==> config.mk <==
export PLATFORM = ihp-sg13g2
export DESIGN_NAME = mulpop_sched_flat
export DESIGN_NICKNAME = d
export VERILOG_FILES = /design/src/rtl/mulpop_pkg.sv /design/src/rtl/mulpop_sched_if.sv /design/src/rtl/mulpop_rr_pick.sv /design/src/rtl/mulpop_sched.sv /design/src/flat_wrapper.sv
export SDC_FILE = /design/constraint.sdc
export NUM_CORES = 1
export LEC_CHECK = 0
export ABC_CLOCK_PERIOD_IN_PS = 2700
export BUFFER_PORTS_ARGS = -buffer_cell sg13g2_buf_1
export CAP_MARGIN = 20
export CELL_PAD_IN_SITES_DETAIL_PLACEMENT = 1
export CELL_PAD_IN_SITES_GLOBAL_PLACEMENT = 1
export CORE_MARGIN = 25
export CORE_UTILIZATION = 40
export CTS_CLUSTER_DIAMETER = 30
export DETAILED_ROUTE_END_ITERATION = 8
export PLACE_DENSITY_LB_ADDON = 0.15
export SLEW_MARGIN = 5
export SYNTH_ARGS = -nofsm -noshare
export SYNTH_HDL_FRONTEND = slang
export SYNTH_HIERARCHICAL = 1
export SYNTH_SLANG_ARGS = --single-unit
==> constraint.sdc <==
create_clock -name clk -period 2.7 [get_ports clk]
set_input_delay 0 -clock clk [delete_from_list [all_inputs] [get_ports clk]]
set_output_delay 0 -clock clk [all_outputs]
set_load 0.03 [all_outputs]
==> src/rtl/mulpop_pkg.sv <==
// Shared types and widths for the multiply/popcount scheduler.
package mulpop_pkg;

    typedef enum logic [1:0] {
        IDLE  = 2'd0,
        ISSUE = 2'd1,
        WAIT  = 2'd2,
        RESP  = 2'd3
    } state_t;

    localparam int A_W    = 24;
    localparam int W_W    = 32;
    localparam int ONES_W = 6;
    localparam int CNT_W  = 16;

endpackage

==> src/rtl/mulpop_sched_if.sv <==
// Requester and engine signal bundle for mulpop_sched; slave is the scheduler side.
interface mulpop_sched_if
    import mulpop_pkg::*;
#(
    parameter int N_REQ = 4
);
    logic [N_REQ-1:0]     req;
    logic [N_REQ*A_W-1:0] req_a1;
    logic [N_REQ*A_W-1:0] req_a2;
    logic [N_REQ-1:0]     grant;
    logic [N_REQ-1:0]     rsp_valid;
    logic [W_W-1:0]       rsp_w;
    logic [ONES_W-1:0]    rsp_ones;
    logic                 rsp_ovf;
    logic                 rsp_err;

    logic                 eng_start;
    logic [A_W-1:0]       eng_a1;
    logic [A_W-1:0]       eng_a2;
    logic                 eng_done;
    logic [W_W-1:0]       eng_w;
    logic [ONES_W-1:0]    eng_ones;
    logic                 eng_ovf;

    modport slave (
        input  req, req_a1, req_a2, eng_done, eng_w, eng_ones, eng_ovf,
        output grant, rsp_valid, rsp_w, rsp_ones, rsp_ovf, rsp_err,
               eng_start, eng_a1, eng_a2
    );

    modport master (
        output req, req_a1, req_a2, eng_done, eng_w, eng_ones, eng_ovf,
        input  grant, rsp_valid, rsp_w, rsp_ones, rsp_ovf, rsp_err,
               eng_start, eng_a1, eng_a2
    );
endinterface

==> src/rtl/mulpop_rr_pick.sv <==
// Combinational round-robin picker: first set request at or after ptr, wrapping.
module mulpop_rr_pick #(
    parameter int N_REQ = 4,
    parameter int IDX_W = $clog2(N_REQ)
) (
    input  logic [N_REQ-1:0] req,
    input  logic [IDX_W-1:0] ptr,
    output logic [N_REQ-1:0] gnt,
    output logic [IDX_W-1:0] idx,
    output logic             any
);

    always_comb begin
        int j;
        j   = 0;
        gnt = '0;
        idx = '0;
        any = 1'b0;
        for (int k = 0; k < N_REQ; k++) begin
            j = int'(ptr) + k;
            if (j >= N_REQ) j = j - N_REQ;
            if (!any && req[j]) begin
                any    = 1'b1;
                idx    = IDX_W'(j);
                gnt[j] = 1'b1;
            end
        end
    end

endmodule

==> src/rtl/mulpop_sched.sv <==
// Round-robin scheduler sharing one multicycle multiply+popcount engine among N_REQ requesters.
// Define MULPOP_TIMEOUT_EN to abort an operation whose engine stays silent for TIMEOUT cycles.
module mulpop_sched
    import mulpop_pkg::*;
#(
    parameter int N_REQ   = 4,
    parameter int IDX_W   = $clog2(N_REQ),
    parameter int TIMEOUT = 1023
) (
    input  logic                clk,
    input  logic                n_reset,
    mulpop_sched_if.slave       bus,
    output logic                busy,
    output logic [CNT_W-1:0]    op_count
);

    state_t             state, state_nxt;
    logic [IDX_W-1:0]   ptr;
    logic [IDX_W-1:0]   idx;
    logic [N_REQ-1:0]   pick_gnt;
    logic [IDX_W-1:0]   pick_idx;
    logic               pick_any;
    logic               done_hit;
    logic               to_hit;

    mulpop_rr_pick #(
        .N_REQ (N_REQ),
        .IDX_W (IDX_W)
    ) u_pick (
        .req (bus.req),
        .ptr (ptr),
        .gnt (pick_gnt),
        .idx (pick_idx),
        .any (pick_any)
    );

    assign done_hit = (state == WAIT) && bus.eng_done;

`ifdef MULPOP_TIMEOUT_EN
    localparam int TO_W = $clog2(TIMEOUT + 1);
    logic [TO_W-1:0] wait_cnt;

    // Counts completed WAIT cycles; the abort fires on the TIMEOUT-th silent one.
    always_ff @(posedge clk or negedge n_reset) begin
        if (!n_reset)            wait_cnt <= '0;
        else if (state != WAIT)  wait_cnt <= '0;
        else                     wait_cnt <= wait_cnt + 1'b1;
    end

    assign to_hit = (state == WAIT) && !bus.eng_done && (wait_cnt == TO_W'(TIMEOUT - 1));
`else
    assign to_hit = 1'b0;
`endif

    always_comb begin
        state_nxt     = state;
        bus.grant     = '0;
        bus.eng_start = 1'b0;
        bus.rsp_valid = '0;
        case (state)
            IDLE: begin
                bus.grant = pick_gnt;
                if (pick_any) state_nxt = ISSUE;
            end
            ISSUE: begin
                bus.eng_start = 1'b1;
                state_nxt     = WAIT;
            end
            WAIT: begin
                if (done_hit || to_hit) state_nxt = RESP;
            end
            RESP: begin
                bus.rsp_valid = N_REQ'(1) << idx;
                state_nxt     = IDLE;
            end
            default: state_nxt = IDLE;
        endcase
    end

    assign busy = (state != IDLE);

    always_ff @(posedge clk or negedge n_reset) begin
        if (!n_reset) begin
            state        <= IDLE;
            ptr          <= '0;
            idx          <= '0;
            op_count     <= '0;
            bus.eng_a1   <= '0;
            bus.eng_a2   <= '0;
            bus.rsp_w    <= '0;
            bus.rsp_ones <= '0;
            bus.rsp_ovf  <= 1'b0;
            bus.rsp_err  <= 1'b0;
        end else begin
            state <= state_nxt;
            if (state == IDLE && pick_any) begin
                idx        <= pick_idx;
                bus.eng_a1 <= bus.req_a1[int'(pick_idx)*A_W +: A_W];
                bus.eng_a2 <= bus.req_a2[int'(pick_idx)*A_W +: A_W];
            end
            if (done_hit) begin
                bus.rsp_w    <= bus.eng_w;
                bus.rsp_ones <= bus.eng_ones;
                bus.rsp_ovf  <= bus.eng_ovf;
                bus.rsp_err  <= 1'b0;
            end else if (to_hit) begin
                bus.rsp_w    <= '0;
                bus.rsp_ones <= '0;
                bus.rsp_ovf  <= 1'b0;
                bus.rsp_err  <= 1'b1;
            end
            // Completion bookkeeping: the winner drops to lowest priority next round.
            if (state == RESP) begin
                op_count <= op_count + 1'b1;
                ptr      <= (idx == IDX_W'(N_REQ - 1)) ? '0 : idx + 1'b1;
            end
        end
    end

endmodule

==> src/flat_wrapper.sv <==
// flat-port wrapper written by rule: the top's interface ports become plain ports
module mulpop_sched_flat import mulpop_pkg::*;
#(
    parameter int N_REQ   = 4,
    parameter int IDX_W   = $clog2(N_REQ),
    parameter int TIMEOUT = 1023
)
  (clk, n_reset, busy, op_count, bus_req, bus_req_a1, bus_req_a2, bus_eng_done, bus_eng_w, bus_eng_ones, bus_eng_ovf, bus_grant, bus_rsp_valid, bus_rsp_w, bus_rsp_ones, bus_rsp_ovf, bus_rsp_err, bus_eng_start, bus_eng_a1, bus_eng_a2);
  mulpop_sched_if #(.N_REQ(N_REQ)) bus_i ();
  input  logic clk;
  input  logic n_reset;
  output logic busy;
  output logic [CNT_W-1:0] op_count;
  input wire logic [$bits(bus_i.req)-1:0] bus_req;
  input wire logic [$bits(bus_i.req_a1)-1:0] bus_req_a1;
  input wire logic [$bits(bus_i.req_a2)-1:0] bus_req_a2;
  input wire logic [$bits(bus_i.eng_done)-1:0] bus_eng_done;
  input wire logic [$bits(bus_i.eng_w)-1:0] bus_eng_w;
  input wire logic [$bits(bus_i.eng_ones)-1:0] bus_eng_ones;
  input wire logic [$bits(bus_i.eng_ovf)-1:0] bus_eng_ovf;
  output wire logic [$bits(bus_i.grant)-1:0] bus_grant;
  output wire logic [$bits(bus_i.rsp_valid)-1:0] bus_rsp_valid;
  output wire logic [$bits(bus_i.rsp_w)-1:0] bus_rsp_w;
  output wire logic [$bits(bus_i.rsp_ones)-1:0] bus_rsp_ones;
  output wire logic [$bits(bus_i.rsp_ovf)-1:0] bus_rsp_ovf;
  output wire logic [$bits(bus_i.rsp_err)-1:0] bus_rsp_err;
  output wire logic [$bits(bus_i.eng_start)-1:0] bus_eng_start;
  output wire logic [$bits(bus_i.eng_a1)-1:0] bus_eng_a1;
  output wire logic [$bits(bus_i.eng_a2)-1:0] bus_eng_a2;
  assign bus_i.req = bus_req;
  assign bus_i.req_a1 = bus_req_a1;
  assign bus_i.req_a2 = bus_req_a2;
  assign bus_i.eng_done = bus_eng_done;
  assign bus_i.eng_w = bus_eng_w;
  assign bus_i.eng_ones = bus_eng_ones;
  assign bus_i.eng_ovf = bus_eng_ovf;
  assign bus_grant = bus_i.grant;
  assign bus_rsp_valid = bus_i.rsp_valid;
  assign bus_rsp_w = bus_i.rsp_w;
  assign bus_rsp_ones = bus_i.rsp_ones;
  assign bus_rsp_ovf = bus_i.rsp_ovf;
  assign bus_rsp_err = bus_i.rsp_err;
  assign bus_eng_start = bus_i.eng_start;
  assign bus_eng_a1 = bus_i.eng_a1;
  assign bus_eng_a2 = bus_i.eng_a2;
  mulpop_sched #(.N_REQ(N_REQ), .IDX_W(IDX_W), .TIMEOUT(TIMEOUT)) u_core (.clk(clk), .n_reset(n_reset), .bus(bus_i), .busy(busy), .op_count(op_count));
endmodule
Word-level counts from Yosys, hierarchy flattened
Cells that the tools add are included.
W data, S select, Z words.
{"block": "word_totals", "ff_bits": 110, "latch_bits": 0, "mem_bits_rw": 0, "rom_bits": 0, "input_bits": 238, "output_inout_bits": 114, "wordCells": 106, "n_memories": 0}
{"block": "classes", "n_addsub": 9, "mul": 1, "div_mod_pow": 0, "order_cmp": 12, "n_eq_ne": 6, "n_shift": 3, "mux": 47, "bitwise_logic": 3, "n_reduce_logical": 15}
{"op": "$shiftx A96 B32 Y24", "count": 2}
{"op": "$mux W32", "count": 5}
{"op": "$ge A32 B1 Y1 const B", "count": 4}
{"op": "$lt A32 B4 Y1 const B", "count": 4}
{"op": "$mux W4", "count": 6}
{"op": "$mux W1", "count": 19}
{"op": "$add A16 B1 Y16 const B", "count": 1}
{"op": "$mux W2", "count": 7}
{"op": "$or A4 B4 Y4", "count": 3}
{"op": "$sub A3 B3 Y4 const B", "count": 3}
{"op": "$ge A3 B3 Y1 const B", "count": 3}
{"op": "$logic_and A1 B1 Y1", "count": 9}
{"op": "$bmux W1 S2", "count": 4}
{"op": "$demux W1 S2", "count": 4}
{"op": "$pmux W2 S4", "count": 1}
{"op": "$add A2 B2 Y3 const B", "count": 2}
{"op": "$eq A2 B2 Y1 const B", "count": 3}
{"op": "$mux W6", "count": 1}
{"op": "$mul A2 B2 Y4 const B", "count": 1}
{"op": "$ne A2 B1 Y1 const B", "count": 2}
{"op": "$shl A1 B2 Y4 const A", "count": 1}
{"op": "$sub A2 B3 Y4 const B", "count": 1}
{"op": "$add A2 B1 Y3 const B", "count": 1}
{"op": "$ge A2 B3 Y1 const B", "count": 1}
{"op": "other kinds (6)", "count": 8}

Depth between registers and ports, before layout
{"block": "logic_depth", "depth_word": 17, "mapped_depth": 9}

Cells and area by module
The synthesis kept the hierarchy.
{"mod": "mulpop_sched", "instances": 1, "cells_each": 336, "area_each_um2": 9747.0, "seq_area_each_um2": 5339.8}
{"mod": "mulpop_rr_pick", "instances": 1, "cells_each": 33, "area_each_um2": 326.6, "seq_area_each_um2": 0.0}

Least setup slack after synthesis
No wires, ideal clock.
{"block": "synth_path", "path_type": "flip-flop to flip-flop", "from": "register u_core.ptr[1]", "to": "register u_core/bus.eng_a1[18] (netlist name)", "arrival_ps": 1368, "slack_ps": 1209, "path_stages_with_launch": 10, "path_buffers": 4, "synth_period_minus_slack_ps": 1491, "cell_sequence": "dfrbpq_1 > buf_16 > or2_2 > nand2_2 > a221oi_1 > buf_2 > buf_4 > buf_4 > mux4_1 > mux2_1"}
{"block": "synth_via", "elab_chain_cells": 17}
{"item": "start, declared", "line_no": "mulpop_sched.sv:18", "source": "logic [IDX_W-1:0] ptr;"}
{"item": "start signal, assigned", "line_no": "mulpop_sched.sv:115", "source": "ptr <= (idx == IDX_W'(N_REQ - 1)) ? '0 : idx + 1'b1;"}
{"item": "parallel branches: the longest is 14 deep, another holds $sub A3 B3 Y4"}
{"item": "$mux W2 *", "line_no": "mulpop_rr_pick.sv:22", "source": "if (!any && req[j]) begin"}
{"item": "named net u_core.pick_idx[0]", "line_no": "mulpop_sched.sv:21", "source": "logic [IDX_W-1:0] pick_idx;"}
{"item": "$mul A2 B2 Y4 *", "line_no": "mulpop_sched.sv:98", "source": "bus.eng_a1 <= bus.req_a1[int'(pick_idx)*A_W +: A_W];"}
{"item": "$shiftx A96 B32 Y24 *", "line_no": "mulpop_sched.sv:98"}
Mark *: on every way through the listed nets, which the timed path passes. The select of a mux whose other input is x is not followed.
A chain may end at the register's enable or synchronous reset.

Worst setup path in the final report
{"block": "layout_path", "from": "register u_core.ptr[1]", "to": "register u_core/bus.eng_a1[5] (netlist name)"}
{"block": "layout_via", "elab_chain_cells": 17}
{"item": "parallel branches: the longest is 14 deep, another holds $sub A3 B3 Y4"}
{"item": "$mux W2 *", "line_no": "mulpop_rr_pick.sv:22"}
{"item": "named net u_core.pick_idx[1]", "line_no": "mulpop_sched.sv:21"}
{"item": "$mul A2 B2 Y4 *", "line_no": "mulpop_sched.sv:98"}
{"item": "$shiftx A96 B32 Y24 *", "line_no": "mulpop_sched.sv:98"}
Marked as above.

==> results.cfg <==
[run_status]
status = finished with violations
violations = max-fanout violations

[clock_network]
htree_levels = 4
clkLatencyLatePin_ns = 0.29
cts_buffers = 17
clockBufferDepth = 2
cts_root_buf = buf_8
clk_pin_slew_ns = 0.03
cts_tree = built
cts_sinks = 109

[routing]
drt_pre_antenna_iters = 4
ant_nets = 0
routed_via_density = 5.83
drt-total-wl_mm = 32.6
initialDrtViolationCount = 233
wl_per_cell_um = 40.9
drc = 0
num_vias = 4637

[worst_setup_path]
rr_endpoint = u_core/bus.eng_a1[5]
timing.rr.start = u_core/ptr[1]
timing.critical_path.fanout_max = 8
required_ns = 2.88
startpoint_type = flop
setup.worst_path.start = u_core/ptr[1]
slowest_delay_ns = 0.45
cpMostUsedCell = buf_1
crit_chain = buf_1 -> or2_2 -> o21ai_1 -> a221oi_1 -> buf_1 -> buf_1 -> mux4_1 -> mux2_1
critPathCaptureType = flop
reg2reg_slack_ns = 0.71
crit_arrival_ns = 2.17
reg2reg_depth = 8
crit_path_top_delay_cell = a221oi_1
critical_path_class = reg -> reg

[logic_synthesis]
yosys.area.top_type = dfrbpq_1
synth_area_mm2 = 0.0101
postSynthAreaPerCell_um2 = 27.3
synth.distinct_cells = 30
ys_warn_count = 5
netlist_top_cells_count = dfrbpq_1, mux2_1, mux4_1, buf_1, xnor2_1
synth_seq_cells = 109
ys_top_cells_by_area = dfrbpq_1, mux4_1, mux2_1, xnor2_1, buf_2
synth_top_area_share_pct = 53.0
synth-seq-area-share_pct = 53.0
synth_top_flop_cell = dfrbpq_1
yosysMostFrequentCell = dfrbpq_1
syn-num-nets = 607
synth_cells = 369

[cells_and_area]
num-fill-cells = 1490
layout-drive-gt1-share_pct = 3.64
final_nets = 1033
synthToLayoutAreaGrowth_pct = 39.6
diodes = 0
fin_area_mm2 = 0.0141
utilization_pct = 57.4

[hold_path]
min_path_type = in -> reg
hp-start = bus_req_a1[27]
holdPathStages = 3
hold_end = u_core/bus.eng_a1[3]

[power_and_ir_drop]
power_density_mw_per_mm2 = 566
swShare_pct = 29.8
p_sw_mw = 2.37
clkPwrFrac_pct = 17.1
seqPwrFrac_pct = 44.1
pwr-share-comb_pct = 38.8
p_int_mw = 5.58
power_mw = 7.96
peakVddDrop_uv = 6850
p_leak_nw = 688

[sta]
period_minus_slack_ns = 1.99
hold_viol = 0
relSlewSlack_pct = 78.7
finalSetupTns_ns = 0
tightest_slew_ns = 0.533
timing.final.crit_share_pct = 73.8
maxSlewViolCount = 0
setup_violations = 0
fmaxAchievable_ghz = 0.502
whs_ns = 0.0495
fanout_violations = 1
rsz0062_at_grt = false
fin_skew_ns = 0.00530

[global_route]
overflow = 0
grt_pass1_vias = 5320
grt_use_total_pct = 9.96
grt_pass1_wl_mm = 46.0
grt_max_degree = 17
antenna_found_initial = 0

[placed_design]
placed_area_mm2 = 0.0126
port_buffers = 350
place_hpwl_mm = 26.4
gp_congestion = 0.656

[floorplan]
io_pins = 352
start_util_pct = 41.2
taps = 0
die_x_um = 209
dieArea_mm2 = 0.0436
die_h_um = 209
core_area_mm2 = 0.0245
rows = 41

[job]
cap_violations = 0
[worst max path at each step]
stage | end | slack [ns] | cells after the start
after CTS | u_core/bus.eng_a1[1] | 0.70 | 8
after detailed placement | u_core/bus.eng_a1[1] | 0.70 | 8
final | u_core/bus.eng_a1[5] | 0.71 | 8
after global routing | u_core/bus.eng_a1[4] | 0.53 | 8
after floorplan | u_core/bus.eng_a1[18] | 1.21 | 9
after global placement | u_core/bus.eng_a1[7] | 0.82 | 7
[sequential cells by signal (all words and copies together) (netlist names)]
| name | cells |
|---|---|
| u_core/bus.eng_a1 | 24 |
| u_core/bus.eng_a2 | 24 |
| u_core/bus.rsp_ones | 6 |
| u_core/bus.rsp_ovf | 1 |
| u_core/bus.rsp_w | 32 |
| u_core/idx | 2 |
| u_core/op_count | 16 |
| u_core/ptr | 2 |
| u_core/state | 2 |
[cell usage in the layout, fill, tap and decap left out, drive strengths merged]
cell type	synthesis	layout
a21oi	5	5
a221oi	2	2
a22oi	1	1
and2	4	4
buf	30	414
dfrbpq	109	109
dlygate4sd3	0	40
inv	9	12
mux2	89	89
mux4	48	48
nand2	10	10
nand2b	3	3
nand3	6	6
nand3b	1	1
nand4	7	7
nor2	7	7
nor2b	3	3
nor3	5	5
nor4	1	1
o21ai	9	9
or2	1	1
tielo	1	1
xnor2	12	12
xor2	6	6
[metal layers]
| layer | up-vias | GRT usage (%) | wire (um) | share of wire, % |
|---|---|---|---|---|
| Metal1 | 2374 | - | - | - |
| Metal3 | 54 | 15.9 | 14600 | 45 |
| Metal2 | 2209 | 24.4 | 17300 | 53 |
| Metal4 | 0 | 0.523 | 689 | 2.1 |
| Metal5 | - | 0 | 0 | 0 |
[critical path: cells and delay by family, from the launching register on]
family                 cells  cell delay (ns)
buffers and inverters      3             0.74
AO/OA/AOI/OAI              2             0.50
AND/OR/NAND/NOR            1             0.14
flip-flops                 1             0.20
multiplexers               2             0.30
[power groups by stage]
| stage | clock network [mW] | logic (mW) | registers, mW |
|---|---|---|---|
| after floorplan | 0 | 1.68 | 4.09 |
| after global placement | 0 | 3.02 | 3.49 |
| after detailed placement | 0 | 3.08 | 3.51 |
| after CTS | 1.38 | 3.11 | 3.50 |
| after global routing | 1.44 | 3.30 | 3.58 |
| final | 1.36 | 3.09 | 3.51 |
[per-stage QoR]
step           std cells  setup WS [ns]
2_1_floorplan        369           1.21
3_3_place_gp         736          0.816
3_5_place_dp         736          0.705
4_1_cts              796          0.703
5_1_grt              796          0.528
6_report             796          0.706
[final cells by class]
cell class	instances	area, um2	share of cell area (%)
Sequential cell	109	5340	38.0
Multi-Input combinational cell	220	4330	30.8
Timing Repair Buffer	437	3570	25.4
Clock buffer	17	749	5.33
Inverter	9	49.0	0.348
Clock inverter	3	16.3	0.116
Tie cell	1	7.26	0.0516
[what timing repair did]
action | CTS | global route
endpoints found under the hold margin | 41 | 0
setup buffers | 0 | 0
endpoints found under the setup margin | 0 | 0
hold buffers | 40 | 0
resized for setup | 0 | 0
[logic make-up (layout without fill, tap and decap cells)]
kind of cell | after synthesis | count (layout) | share of synthesized area, %
buffers and inverters | 39 | 466 | 3.98
and+or+nand+nor | 48 | 48 | 4.50
other | 1 | 1 | 0.0720
xor gates and xnor gates | 18 | 18 | 2.59
muxes | 137 | 137 | 34.2
DFF | 109 | 109 | 53.0
AOI/OAI and AO/OA | 17 | 17 | 1.66
Power figures use the tool's default switching activity.
